--- config.mk ---
export PLATFORM = asap7
export DESIGN_NAME = dram_access_ctrl
export DESIGN_NICKNAME = d
export VERILOG_FILES = /design/src/rtl/dram_access_ctrl.sv
export SDC_FILE = /design/constraint.sdc
export NUM_CORES = 1
export LEC_CHECK = 0
export BUFFER_PORTS_ARGS = -buffer_cell BUFx2_ASAP7_75t_R
export CAP_MARGIN = 5
export CORE_MARGIN = 1.2
export CORE_UTILIZATION = 59
export CORNER = TC
export CTS_CLUSTER_SIZE = 8
export DETAILED_ROUTE_END_ITERATION = 8
export GPL_ROUTABILITY_DRIVEN = 1
export PLACE_DENSITY = 0.88
export SETUP_SLACK_MARGIN = 20.0
export SYNTH_ARGS = -nofsm -noshare
export SYNTH_HDL_FRONTEND = slang
export SYNTH_SLANG_ARGS = --single-unit
--- constraint.sdc ---
# times in ps, capacitances in fF
create_clock -name CLK -period 466 [get_ports CLK]
set_clock_uncertainty 5 [all_clocks]
set_input_delay 0 -clock CLK [delete_from_list [all_inputs] [get_ports CLK]]
set_output_delay 0 -clock CLK [all_outputs]
set_load 5 [all_outputs]
--- src/rtl/dram_access_ctrl.sv ---
// DRAM access controller: turns byte/half/word loads and stores into 32-bit backend transactions.
// Optional feature macro: DRAM_WSTRB_EN (adds mem_wstrb, sub-word stores become single strobed writes).
module dram_access_ctrl #(
    parameter int unsigned ADDR_W = 26
) (
    input  logic              CLK,
    input  logic              RST,
    input  logic              w_dram_le,
    input  logic [31:0]       w_dram_addr,
    input  logic [31:0]       w_dram_wdata,
    input  logic              w_dram_we_t,
    input  logic [2:0]        w_dram_ctrl,
    output logic [31:0]       w_dram_odata,
    output logic              w_dram_busy,
    output logic              w_dram_err,
    output logic              mem_req,
    output logic              mem_we,
    output logic [ADDR_W-1:0] mem_addr,
    output logic [31:0]       mem_wdata,
    input  logic              mem_ready,
    input  logic              mem_rvalid,
    input  logic [31:0]       mem_rdata
`ifdef DRAM_WSTRB_EN
    ,
    output logic [3:0]        mem_wstrb
`endif
);

    localparam int unsigned LANE_W = 2;
    localparam int unsigned HALF_W = 16;
    localparam logic [1:0]  SZ_B   = 2'b00;
    localparam logic [1:0]  SZ_H   = 2'b01;

    typedef enum logic [1:0] {
        IDLE,
        RD_REQ,
        RD_WAIT,
        WR_REQ
    } state_t;

    state_t             state;
    logic [LANE_W-1:0]  lane_q;
    logic [2:0]         ctrl_q;
    logic               we_q;
`ifndef DRAM_WSTRB_EN
    logic [HALF_W-1:0]  wdata_q;
`endif

    logic               req_bad;
    logic               direct_wr;
    logic [31:0]        st_data;
`ifdef DRAM_WSTRB_EN
    logic [3:0]         st_strb;
`endif

    // Upper byte-address bits beyond the backend word address are not decoded.
    logic unused_addr_hi;
    assign unused_addr_hi = ^w_dram_addr[31:ADDR_W+2];

    // Extract the addressed lane and extend it according to funct3.
    function automatic logic [31:0] load_ext(input logic [31:0] w,
                                             input logic [LANE_W-1:0] lane,
                                             input logic [2:0] f);
        logic [7:0]        b;
        logic [HALF_W-1:0] h;
        logic [31:0]       r;
        case (lane)
            2'd0:    b = w[7:0];
            2'd1:    b = w[15:8];
            2'd2:    b = w[23:16];
            default: b = w[31:24];
        endcase
        h = lane[1] ? w[31:16] : w[15:0];
        case (f)
            3'b000:  r = {{24{b[7]}}, b};
            3'b100:  r = {24'd0, b};
            3'b001:  r = {{16{h[15]}}, h};
            3'b101:  r = {16'd0, h};
            default: r = w;
        endcase
        return r;
    endfunction

`ifndef DRAM_WSTRB_EN
    // Replace the addressed byte/half of the read word with the store data.
    function automatic logic [31:0] merge_lane(input logic [31:0] w,
                                               input logic [HALF_W-1:0] d,
                                               input logic [LANE_W-1:0] lane,
                                               input logic half);
        logic [31:0] m;
        m = w;
        if (half) begin
            if (lane[1]) m[31:16] = d;
            else         m[15:0]  = d;
        end else begin
            case (lane)
                2'd0:    m[7:0]   = d[7:0];
                2'd1:    m[15:8]  = d[7:0];
                2'd2:    m[23:16] = d[7:0];
                default: m[31:24] = d[7:0];
            endcase
        end
        return m;
    endfunction
`endif

    // Launch-time legality check and store payload formatting.
    always_comb begin
        req_bad   = 1'b0;
        direct_wr = 1'b0;
        st_data   = w_dram_wdata;
`ifdef DRAM_WSTRB_EN
        st_strb   = 4'b1111;
`endif
        case (w_dram_ctrl)
            3'b011, 3'b110, 3'b111: req_bad = 1'b1;
            3'b001, 3'b101:         req_bad = w_dram_addr[0];
            3'b010:                 req_bad = |w_dram_addr[1:0];
            default:                req_bad = 1'b0;
        endcase
`ifdef DRAM_WSTRB_EN
        direct_wr = 1'b1;
        case (w_dram_ctrl[1:0])
            SZ_B: begin
                st_data = {4{w_dram_wdata[7:0]}};
                st_strb = 4'(4'b0001 << w_dram_addr[1:0]);
            end
            SZ_H: begin
                st_data = {2{w_dram_wdata[15:0]}};
                st_strb = w_dram_addr[1] ? 4'b1100 : 4'b0011;
            end
            default: begin
                st_data = w_dram_wdata;
                st_strb = 4'b1111;
            end
        endcase
`else
        direct_wr = (w_dram_ctrl[1:0] != SZ_B) && (w_dram_ctrl[1:0] != SZ_H);
`endif
    end

    // Request FSM with registered outputs.
    always_ff @(posedge CLK) begin
        if (RST) begin
            state        <= IDLE;
            mem_req      <= 1'b0;
            mem_we       <= 1'b0;
            mem_addr     <= '0;
            mem_wdata    <= '0;
            w_dram_busy  <= 1'b0;
            w_dram_err   <= 1'b0;
            w_dram_odata <= '0;
            lane_q       <= '0;
            ctrl_q       <= '0;
            we_q         <= 1'b0;
`ifdef DRAM_WSTRB_EN
            mem_wstrb    <= '0;
`else
            wdata_q      <= '0;
`endif
        end else begin
            w_dram_err <= 1'b0;
            case (state)
                IDLE: begin
                    if (w_dram_le) begin
                        if (req_bad) begin
                            w_dram_err <= 1'b1;
                        end else begin
                            lane_q      <= w_dram_addr[1:0];
                            ctrl_q      <= w_dram_ctrl;
                            we_q        <= w_dram_we_t;
`ifndef DRAM_WSTRB_EN
                            wdata_q     <= w_dram_wdata[15:0];
`endif
                            mem_addr    <= w_dram_addr[ADDR_W+1:2];
                            mem_req     <= 1'b1;
                            w_dram_busy <= 1'b1;
                            if (w_dram_we_t && direct_wr) begin
                                mem_we    <= 1'b1;
                                mem_wdata <= st_data;
`ifdef DRAM_WSTRB_EN
                                mem_wstrb <= st_strb;
`endif
                                state     <= WR_REQ;
                            end else begin
                                mem_we    <= 1'b0;
`ifdef DRAM_WSTRB_EN
                                mem_wstrb <= 4'b0000;
`endif
                                state     <= RD_REQ;
                            end
                        end
                    end
                end
                RD_REQ: begin
                    if (mem_ready) begin
                        mem_req <= 1'b0;
                        state   <= RD_WAIT;
                    end
                end
                RD_WAIT: begin
                    if (mem_rvalid) begin
`ifdef DRAM_WSTRB_EN
                        w_dram_odata <= load_ext(mem_rdata, lane_q, ctrl_q);
                        w_dram_busy  <= 1'b0;
                        state        <= IDLE;
`else
                        if (we_q) begin
                            mem_wdata <= merge_lane(mem_rdata, wdata_q, lane_q, ctrl_q[0]);
                            mem_we    <= 1'b1;
                            mem_req   <= 1'b1;
                            state     <= WR_REQ;
                        end else begin
                            w_dram_odata <= load_ext(mem_rdata, lane_q, ctrl_q);
                            w_dram_busy  <= 1'b0;
                            state        <= IDLE;
                        end
`endif
                    end
                end
                WR_REQ: begin
                    if (mem_ready) begin
                        mem_req     <= 1'b0;
                        mem_we      <= 1'b0;
`ifdef DRAM_WSTRB_EN
                        mem_wstrb   <= 4'b0000;
`endif
                        w_dram_busy <= 1'b0;
                        state       <= IDLE;
                    end
                end
                default: begin
                    mem_req     <= 1'b0;
                    mem_we      <= 1'b0;
                    w_dram_busy <= 1'b0;
                    state       <= IDLE;
                end
            endcase
        end
    end

endmodule
==> flow_metrics.env, run 1 <==
export IMPL_finalHoldViolCount=0
export IMPL_cts_hold_buf=209
export IMPL_finalSetupViolCount=0
export IMPL_p_int_w=0.000913
export IMPL_place_hpwl_um=1760
export IMPL_drive_above_1_share_pct=59.9
export IMPL_status="finished clean"
export IMPL_finalCriticalPeriod_ps=415
export IMPL_cp_required_ps=530
export IMPL_wire_per_inst_um=2.47
export IMPL_combPwrFrac_pct=42.2
export IMPL_clockRootBuffer="BUFx4"
export IMPL_synth_top_area_cell="DFFHQNx1"
export IMPL_register_area_um2=34.4
export IMPL_timing_fmax_ghz=2.41
export IMPL_critPathArrivalTime_ps=480
export IMPL_grt_ovfl_total=0
export IMPL_slew_violations=0
export IMPL_fin_nets=1384
export IMPL_fillCellCount=500
export IMPL_synth_cells=784
export IMPL_core_area_um2=158
export IMPL_yosys_top_cells_count="134 x OA211x2, 119 x INVx1, 118 x DFFHQNx1, 88 x NAND2x1, 70 x AO21x1"
export IMPL_pwr_share_clk_pct=26.4
export IMPL_die_w_um=15.2
export IMPL_setup_tns_ps=0
export IMPL_ys_flop_type="DFFHQNx1"
export IMPL_hold_class="input pin to flop"
export IMPL_critPathCaptureType="flop"
export IMPL_max_slew_margin_pct=31.9
export IMPL_wl_m3_um=1770
export IMPL_routedLengthm2_um=975
export IMPL_rsz0062_at_grt="no"
export IMPL_p_seq_share_pct=31.4
export IMPL_maxCapViolations=0
export IMPL_synth_seq_area_share_pct=35.7
export IMPL_cellLeakagePower_nw=133
export IMPL_tightest_slew_ps=218
export IMPL_vias=10700
export IMPL_async_flop_share_pct=0
export IMPL_synth_seq_cells=118
export IMPL_area_growth_pct=44.5
export IMPL_routed_via_density=7.73
export IMPL_grt_usage_pct=14.6
export IMPL_n_antenna_cell=0
export IMPL_swShare_pct=35.5
export IMPL_die_h_um=15.2
export IMPL_powerDensity_mw_per_mm2=10200
export IMPL_numClockSinks=118
export IMPL_wl_m4_um=498
export IMPL_vdd_drop_max_uv=3920
export IMPL_p_switching_w=0.000502
export IMPL_ctsLongestPathBuffers=2
export IMPL_finalNonFillerCells=1382
export IMPL_synth_top_area_share_pct=35.7
export IMPL_rows=46
export IMPL_firstDrtPassIters=4
export IMPL_critPathMaxFanout=28
export IMPL_port_buffers=194
export IMPL_yosysMostFrequentCell="OA211x2"
export IMPL_clkTransAtPathRegs_ps=14
export IMPL_first_iter_violations=425
export IMPL_cts_resized=0
export IMPL_gp_congestion=0.587
export IMPL_ys_types=28
export IMPL_min_period_over_period_pct=89.1
export IMPL_placed_cells=1011
export IMPL_ios=199
export IMPL_crit_type="flop to flop"
export IMPL_routed_wl_um=3410
export IMPL_multiInputGateArea_um2=50.9
export IMPL_synth_warnings=1
export IMPL_syn_cell_area_um2=96.4
export IMPL_grt_pass1_vias=8542
export IMPL_synth_fp_nets=889
export IMPL_cts_tree="built"
export IMPL_grt_pass1_wl_um=4350
export IMPL_cts_made_buffers=17
export IMPL_syn_area_per_cell_um2=0.123
export IMPL_yosys_top_cells_area="DFFHQNx1 36%, OA211x2 16%, NAND2x1 8.0%"
export IMPL_final_antenna_net_count=0
export IMPL_drc=0
export IMPL_insertion_delay_ps=84
export IMPL_cp_start_kind="flop"
export IMPL_die_area_um2=231
export IMPL_grt_max_degree=86
export IMPL_htree_levels=4
export IMPL_postCtsSetupBuffers=0
export IMPL_start_util_pct=61.2
==> power groups by stage <==
stage | Clock, W | Sequential (W) | Combinational (W)
3_3_place_gp | 0 | 0.000449 | 0.000495
4_1_cts | 0.000369 | 0.000441 | 0.000550
6_report | 0.000374 | 0.000445 | 0.000597
3_5_place_dp | 0 | 0.000450 | 0.000498
5_1_grt | 0.000381 | 0.000447 | 0.000611
2_1_floorplan | 0 | 0.000437 | 0.000426
==> path summary, 6_finish.rpt <==
kind | slack, ps | depth (start not counted) | end | from
max | 51 | 8 | w_dram_odata[15] | state[1]
max reg2reg | 51 | 8 | w_dram_odata[15] | state[1]
min | 5 | 5 | w_dram_odata[21] | mem_rdata[21]
min reg2reg | 55 | 1 | mem_wdata[9] | mem_wdata[9]
==> per-layer routing <==
metal | part of all wire (%) | track usage, % | vias to the layer above
M1 | - | - | 3749
M2 | 29 | 31.5 | 5451
M3 | 52 | 30.3 | 1282
M4 | 15 | 4.09 | 202
M5 | 5.1 | 5.07 | 0
M6 | 0 | 0 | 0
M7 | 0 | 0 | -
==> critical path, stage by stage, from the launching register on <==
cell and delay [ps]:
DFFHQNx1 88, INVx2 32, AND3x1 30, NAND2x1 93, BUFx3 57, AOI211x1 18, BUFx2 27, AOI221x1 14
BUFx2 24
==> per-stage QoR <==
| stage | cell area (µm²) | util [%] | power (W) | setup WS (ps) | hold slack [ps] |
|---|---|---|---|---|---|
| after floorplan | 96.4 | - | 0.000863 | 184 | -3.15 |
| after global placement | 109 | 69.0 | 0.000944 | 114 | 18.0 |
| after detailed placement | 109 | 69.0 | 0.000948 | 112 | 19.2 |
| after CTS | 130 | 82.3 | 0.00136 | 73.0 | -44.0 |
| after global routing | 139 | 88.4 | 0.00144 | 47.9 | 2.31 |
| final | 139 | 88.4 | 0.00142 | 50.8 | 5.13 |
==> cells in the final DEF, fill, tap and decap left out, types with 3 or more instances in the layout <==
master,synthesis,routed
BUFx3,18,12
AND2x2,17,17
DFFHQNx1,118,117
OR3x1,21,21
AO221x1,20,20
INVx2,2,3
AOI221x1,8,8
NAND2x1,88,88
OA21x2,32,32
OR2x2,4,4
BUFx2,52,537
NOR2x1,4,4
INVx1,119,118
AOI211x1,18,18
OA211x2,134,134
AO22x1,9,9
AO21x1,70,70
OAI21x1,12,12
AOI22x1,6,6
AND4x1,5,5
BUFx10,0,20
AND3x1,15,15
==> cells by family after synthesis <==
family	synth area share (%)
buffers and inverters	11.5
AO/OA/AOI/OAI	38.2
flip-flops	35.7
AND/OR/NAND/NOR	14.6
==> area by class of cell <==
cell class	instances	area share [%]
multi-input cells	472	36.5
clock buffers	27	3.90
clock inverters	3	0.178
repair buffers	549	28.9
inverters	121	3.83
flip-flops and latches	118	24.7
well taps	92	1.93
==> state kept, by name, indices dropped and copies added (netlist names) <==
| signal | cells |
|---|---|
| mem_wdata | 32 |
| w_dram_odata | 32 |
| mem_addr | 26 |
| wdata_q | 16 |
| ctrl_q | 3 |
| lane_q | 2 |
| state | 2 |
| mem_req | 1 |
| mem_we | 1 |
| w_dram_busy | 1 |
| w_dram_err | 1 |
| we_q | 1 |
Power figures use the tool's default switching activity.
==> inputs of run 2 (changes only) <==
- ABC_AREA: not set -> 1
- CORE_UTILIZATION: 59 -> 60
==> flow_metrics.env, run 2 <==
export IMPL_gp_congestion=0.576
export IMPL_wl_m3_um=2130
export IMPL_yosys_top_cells_area="DFFHQNx1 32%, AOI21x1 17%, OAI21x1 15%"
export IMPL_crit_type="flop to flop"
export IMPL_ios=199
export IMPL_min_period_over_period_pct=93.0
export IMPL_n_antenna_cell=0
export IMPL_layout_commonest_cell="BUFx2"
export IMPL_die_area_um2=251
export IMPL_routedLengthm2_um=1100
export IMPL_path_common_cell="BUFx2"
export IMPL_maxCapViolations=0
export IMPL_final_area_um2=160
export IMPL_cp_start_kind="flop"
export IMPL_cp_required_ps=532
export IMPL_area_growth_pct=47.1
export IMPL_critPathCaptureType="flop"
export IMPL_largestRegisters="mem_wdata: 32 flops, w_dram_odata: 32 flops, mem_addr: 26 flops"
export IMPL_critPathMaxStageDelay_ps=91
export IMPL_timing_fmax_ghz=2.31
export IMPL_placedInstanceArea_um2=122
export IMPL_final_antenna_net_count=0
export IMPL_finalCriticalPeriod_ps=433
export IMPL_hold_ws_ps=-0.555
export IMPL_setup_tns_ps=0
export IMPL_place_hpwl_um=1920
export IMPL_synth_fp_nets=1024
export IMPL_violations="negative hold slack"
export IMPL_first_iter_violations=287
export IMPL_wire_per_inst_um=2.49
export IMPL_drc=0
export IMPL_syn_cell_area_um2=109
export IMPL_grt_usage_pct=15.3
export IMPL_rsz0062_at_grt="no"
export IMPL_numClockSinks=118
export IMPL_grt_pass1_wl_um=4820
export IMPL_drive_above_1_share_pct=47.8
export IMPL_cellLeakagePower_nw=149
export IMPL_layout_common_cells="616 x BUFx2, 157 x AOI21x1, 138 x OAI21x1"
export IMPL_cp_num_buf_inv=6
export IMPL_status="finished with violations"
export IMPL_finalHoldViolCount=1
export IMPL_grt_ovfl_total=0
export IMPL_critPathArrivalTime_ps=499
export IMPL_insertion_delay_ps=85
export IMPL_syn_area_per_cell_um2=0.118
export IMPL_powerDensity_mw_per_mm2=7130
export IMPL_cts_tree="built"
export IMPL_synth_cells=919
export IMPL_htree_levels=4
export IMPL_synth_top_area_share_pct=31.7
export IMPL_crit_family="buffers and inverters"
export IMPL_synth_seq_cells=118
export IMPL_ys_types=24
export IMPL_finalSetupViolCount=0
export IMPL_firstDrtPassIters=4
export IMPL_path_cells="INVx3 -> NOR2x2 -> BUFx3 -> NOR2x1 -> BUFx2 -> AOI21x1 -> BUFx2 -> NAND2x1 -> BUFx2 -> AOI21x1 -> BUFx2"
export IMPL_die_h_um=15.9
export IMPL_fin_nets=1605
export IMPL_slew_violations=0
export IMPL_routed_wl_um=4010
export IMPL_die_w_um=15.9
export IMPL_max_slew_margin_pct=13.0
export IMPL_port_buffers=194
export IMPL_clkTransAtPathRegs_ps=15
export IMPL_wl_m4_um=532
export IMPL_critPathMaxFanout=34
export IMPL_hold_class="input pin to flop"
export IMPL_synth_warnings=1
export IMPL_fillCellCount=495
export IMPL_synth_top_area_cell="DFFHQNx1"
export IMPL_p_total_w=0.00114
export IMPL_ys_flop_type="DFFHQNx1"
export IMPL_yosys_top_cells_count="157 x AOI21x1, 138 x OAI21x1, 134 x INVx1, 118 x DFFHQNx1, 84 x NAND2x1"
export IMPL_grt_pass1_vias=9278
export IMPL_ctsLongestPathBuffers=2
export IMPL_rows=49
export IMPL_start_util_pct=61.3
export IMPL_core_area_um2=177
export IMPL_yosysMostFrequentCell="AOI21x1"
export IMPL_clockRootBuffer="BUFx4"
export IMPL_routed_via_density=7.24
export IMPL_synth_seq_area_share_pct=31.7
export IMPL_tightest_slew_ps=278
export IMPL_critPathSlowestCell="DFFHQNx1"
export IMPL_cts_made_buffers=17
export IMPL_vias=11700
export IMPL_cts_resized=0
export IMPL_grt_max_degree=68
export IMPL_vdd_drop_max_uv=3320
export IMPL_async_flop_share_pct=0
==> run 2: cell count changes after synthesis, moves of 16 or more <==
| cell | before | now |
|---|---|---|
| NOR2x1 | 4 | 73 |
| AOI21x1 | 2 | 157 |
| AOI211x1 | 18 | 2 |
| OA211x2 | 134 | 0 |
| OAI21x1 | 12 | 138 |
| AO221x1 | 20 | 0 |
| OR3x1 | 21 | 0 |
==> run 2: timing repair <==
action | CTS | global route
hold endpoints to repair | 118 | 63
setup buffers | 0 | 0
hold buffers | 239 | 182
==> run 2: cells by family after synthesis <==
family                 Yosys count  share of synthesized area, %
AO/OA/AOI/OAI                  392                          40.8
buffers and inverters          204                          10.3
flip-flops                     118                          31.7
AND/OR/NAND/NOR                205                          17.2
==> run 2: layout make-up <==
type                    instances  area (µm²)  share of cell area, %
well taps                      98        2.86                   1.79
inverters                     137        6.09                   3.82
repair buffers                629        46.3                   29.0
clock buffers                  29        6.68                   4.18
clock inverters                 3       0.277                  0.174
multi-input cells             597        63.0                   39.4
flip-flops and latches        118        34.4                   21.6
==> run 2: stage by stage <==
| step | hold slack, ps | std cells | worst slack [ps] | util [%] |
|---|---|---|---|---|
| 3_3_place_gp | 20.8 | 1158 | 86.4 | 68.9 |
| 4_1_cts | -45.7 | 1429 | 67.6 | 82.6 |
| 3_5_place_dp | 21.4 | 1158 | 82.9 | 68.9 |
| 5_1_grt | -0.696 | 1611 | 25.3 | 90.1 |
| 2_1_floorplan | 1.75 | 919 | 176 | - |
| 6_report | -0.555 | 1611 | 32.8 | 90.1 |
==> run 2: final timing paths <==
check,from,end,slack [ps],cells past startpoint
max,state[0],mem_wdata[31],33,11
min,w_dram_addr[9],mem_addr[7],-0.6,7
max reg2reg,state[0],mem_wdata[31],33,11
min reg2reg,mem_wdata[8],mem_wdata[8],59,3
==> run 2: worst reg2reg max path, stage by stage (launching register included) <==
cell and delay (ps):
DFFHQNx1 91, INVx3 27, NOR2x2 42, BUFx3 86, NOR2x1 41, BUFx2 27
AOI21x1 11, BUFx2 21, NAND2x1 9, BUFx2 23, AOI21x1 11, BUFx2 26
==> run 2: power by group <==
part | total [W] | internal, W | switching, W | leakage [nW]
sequential | 0.000351 | 0.000332 | 0.0000188 | 26.2
combinational | 0.000338 | 0.000136 | 0.000202 | 112
clock | 0.000449 | 0.000306 | 0.000144 | 10.5
total | 0.00114 | 0.000773 | 0.000364 | 149
==> run 2: layer usage <==
layer	up-vias	track usage, %	share of wire [%]
M4	237	5.45	13
M7	-	0	0
M3	1238	33.0	53
M2	6024	30.4	27
M1	4156	-	-
M5	2	5.13	6.1
M6	0	0	0
==> inputs of run 3 (changes only) <==
- CORE_ASPECT_RATIO: not set -> 1.5
- MAX_ROUTING_LAYER: not set -> M5
==> flow_metrics.env, run 3 (synthesis results as in run 2) <==
export IMPL_placed_cells=1181
export IMPL_grt_pass1_wl_um=4830
export IMPL_clkTransAtPathRegs_ps=16
export IMPL_cp_start_kind="flop"
export IMPL_wire_per_inst_um=2.36
export IMPL_firstDrtPassIters=4
export IMPL_drc=0
export IMPL_hold_class="input pin to flop"
export IMPL_die_w_um=13.4
export IMPL_grt_pass1_vias=9562
export IMPL_ctsLongestPathBuffers=2
export IMPL_cts_tree="built"
export IMPL_core_area_um2=177
export IMPL_placedInstanceArea_um2=122
export IMPL_layout_commonest_cell="BUFx2"
export IMPL_pwr_share_clk_pct=35.5
export IMPL_hold_ws_ps=-1.49
export IMPL_finalSetupViolCount=0
export IMPL_powerDensity_mw_per_mm2=6690
export IMPL_p_total_w=0.00106
export IMPL_rows=60
export IMPL_postCtsSetupBuffers=0
export IMPL_multiInputGateArea_um2=63.0
export IMPL_cts_resized=0
export IMPL_critPathMaxFanout=32
export IMPL_place_hpwl_um=2030
export IMPL_register_area_um2=34.4
export IMPL_grt_util_m4_pct=4.64
export IMPL_finalNonFillerCells=1636
export IMPL_grt_util_m2_pct=28.2
export IMPL_start_util_pct=61.4
export IMPL_port_buffers=194
export IMPL_ios=199
export IMPL_critPathSlowestCell="DFFHQNx1"
export IMPL_tightest_slew_ps=251
export IMPL_cp_required_ps=532
export IMPL_layout_common_cells="620 x BUFx2, 157 x AOI21x1, 138 x OAI21x1"
export IMPL_slew_violations=0
export IMPL_finalHoldViolCount=1
export IMPL_die_h_um=18.9
export IMPL_busiest_layer="M3"
export IMPL_gp_congestion=0.714
export IMPL_finalCoreUtilization_pct=90.0
export IMPL_first_iter_violations=184
export IMPL_fin_nets=1608
export IMPL_min_period_over_period_pct=87.9
export IMPL_maxCapViolations=0
export IMPL_fillCellCount=545
export IMPL_max_slew_margin_pct=21.5
export IMPL_p_seq_share_pct=32.9
export IMPL_grt_ovfl_total=0
export IMPL_path_cells="NAND2x1 -> NOR2x1 -> NOR2x1 -> OAI21x1 -> NOR2x2 -> NAND2x1 -> BUFx2 -> AOI21x1 -> BUFx2"
export IMPL_violations="negative hold slack"
export IMPL_crit_type="flop to flop"
export IMPL_vias=11300
export IMPL_cts_made_buffers=17
export IMPL_critPathMaxStageDelay_ps=87
export IMPL_final_antenna_net_count=0
export IMPL_swShare_pct=33.2
export IMPL_critPathArrivalTime_ps=476
export IMPL_die_area_um2=253
export IMPL_cts_hold_buf=245
export IMPL_final_area_um2=159
export IMPL_grt_use_m3_pct=33.5
export IMPL_area_growth_pct=46.6
export IMPL_drive_above_1_share_pct=47.9
export IMPL_status="finished with violations"
export IMPL_combPwrFrac_pct=31.6
export IMPL_routed_via_density=6.93
export IMPL_largestRegisters="mem_wdata: 32 flops, w_dram_odata: 32 flops, mem_addr: 26 flops"
export IMPL_vdd_drop_max_uv=5060
export IMPL_p_int_w=0.000711
export IMPL_routed_wl_um=3860
export IMPL_numClockSinks=118
export IMPL_htree_levels=4
export IMPL_n_antenna_cell=0
export IMPL_finalCriticalPeriod_ps=409
export IMPL_insertion_delay_ps=86
export IMPL_rsz0062_at_grt="no"
export IMPL_setup_tns_ps=0
export IMPL_grt_usage_pct=19.5
export IMPL_critPathCaptureType="flop"
export IMPL_p_switching_w=0.000354
export IMPL_grt_max_degree=55
export IMPL_clockRootBuffer="BUFx4"
export IMPL_timing_fmax_ghz=2.44
export IMPL_cellLeakagePower_nw=146
[run 3: per-stage QoR]
stage	hold slack (ps)	worst slack, ps
3_5_place_dp	21.5	116
6_report	-1.49	56.6
5_1_grt	1.87	47.9
3_3_place_gp	20.8	120
4_1_cts	-45.5	82.4
2_1_floorplan	1.75	176
[run 3: final timing paths]
check	from	end	slack (ps)	cells after the start
max	state[0]	mem_wdata[21]	57	9
min	w_dram_wdata[11]	mem_wdata[11]	-1	7
max reg2reg	state[0]	mem_wdata[21]	57	9
min reg2reg	mem_wdata[6]	mem_wdata[6]	60	3
[run 3: final cells by class]
class | instances | share of cell area (%)
repair buffers | 632 | 29.1
well taps | 120 | 2.20
inverters | 137 | 3.83
clock buffers | 29 | 3.48
clock inverters | 3 | 0.137
flip-flops and latches | 118 | 21.6
multi-input cells | 597 | 39.6
[run 3: routing by layer]
layer  vias to the layer above  routed length, µm
M7                           -                  0
M6                           0                  0
M5                           0                232
M4                         217                466
M3                        1072               2130
M2                        5884               1030
M1                        4162                  -
[run 3: critical path: cells and delay by family, from the launching register on]
family,cells,cell delay (ps)
buffers and inverters,2,52
DFF,1,87
AOI/OAI and AO/OA,2,38
and+or+nand+nor,5,186
[run 3: power by group through the flow]
stage                     combinational, W  sequential [W]  clock [W]
after floorplan                   0.000204        0.000353          0
after global placement            0.000251        0.000357          0
after detailed placement          0.000252        0.000358          0
after CTS                         0.000294        0.000349   0.000374
after global routing              0.000345        0.000351   0.000385
final                             0.000336        0.000350   0.000378
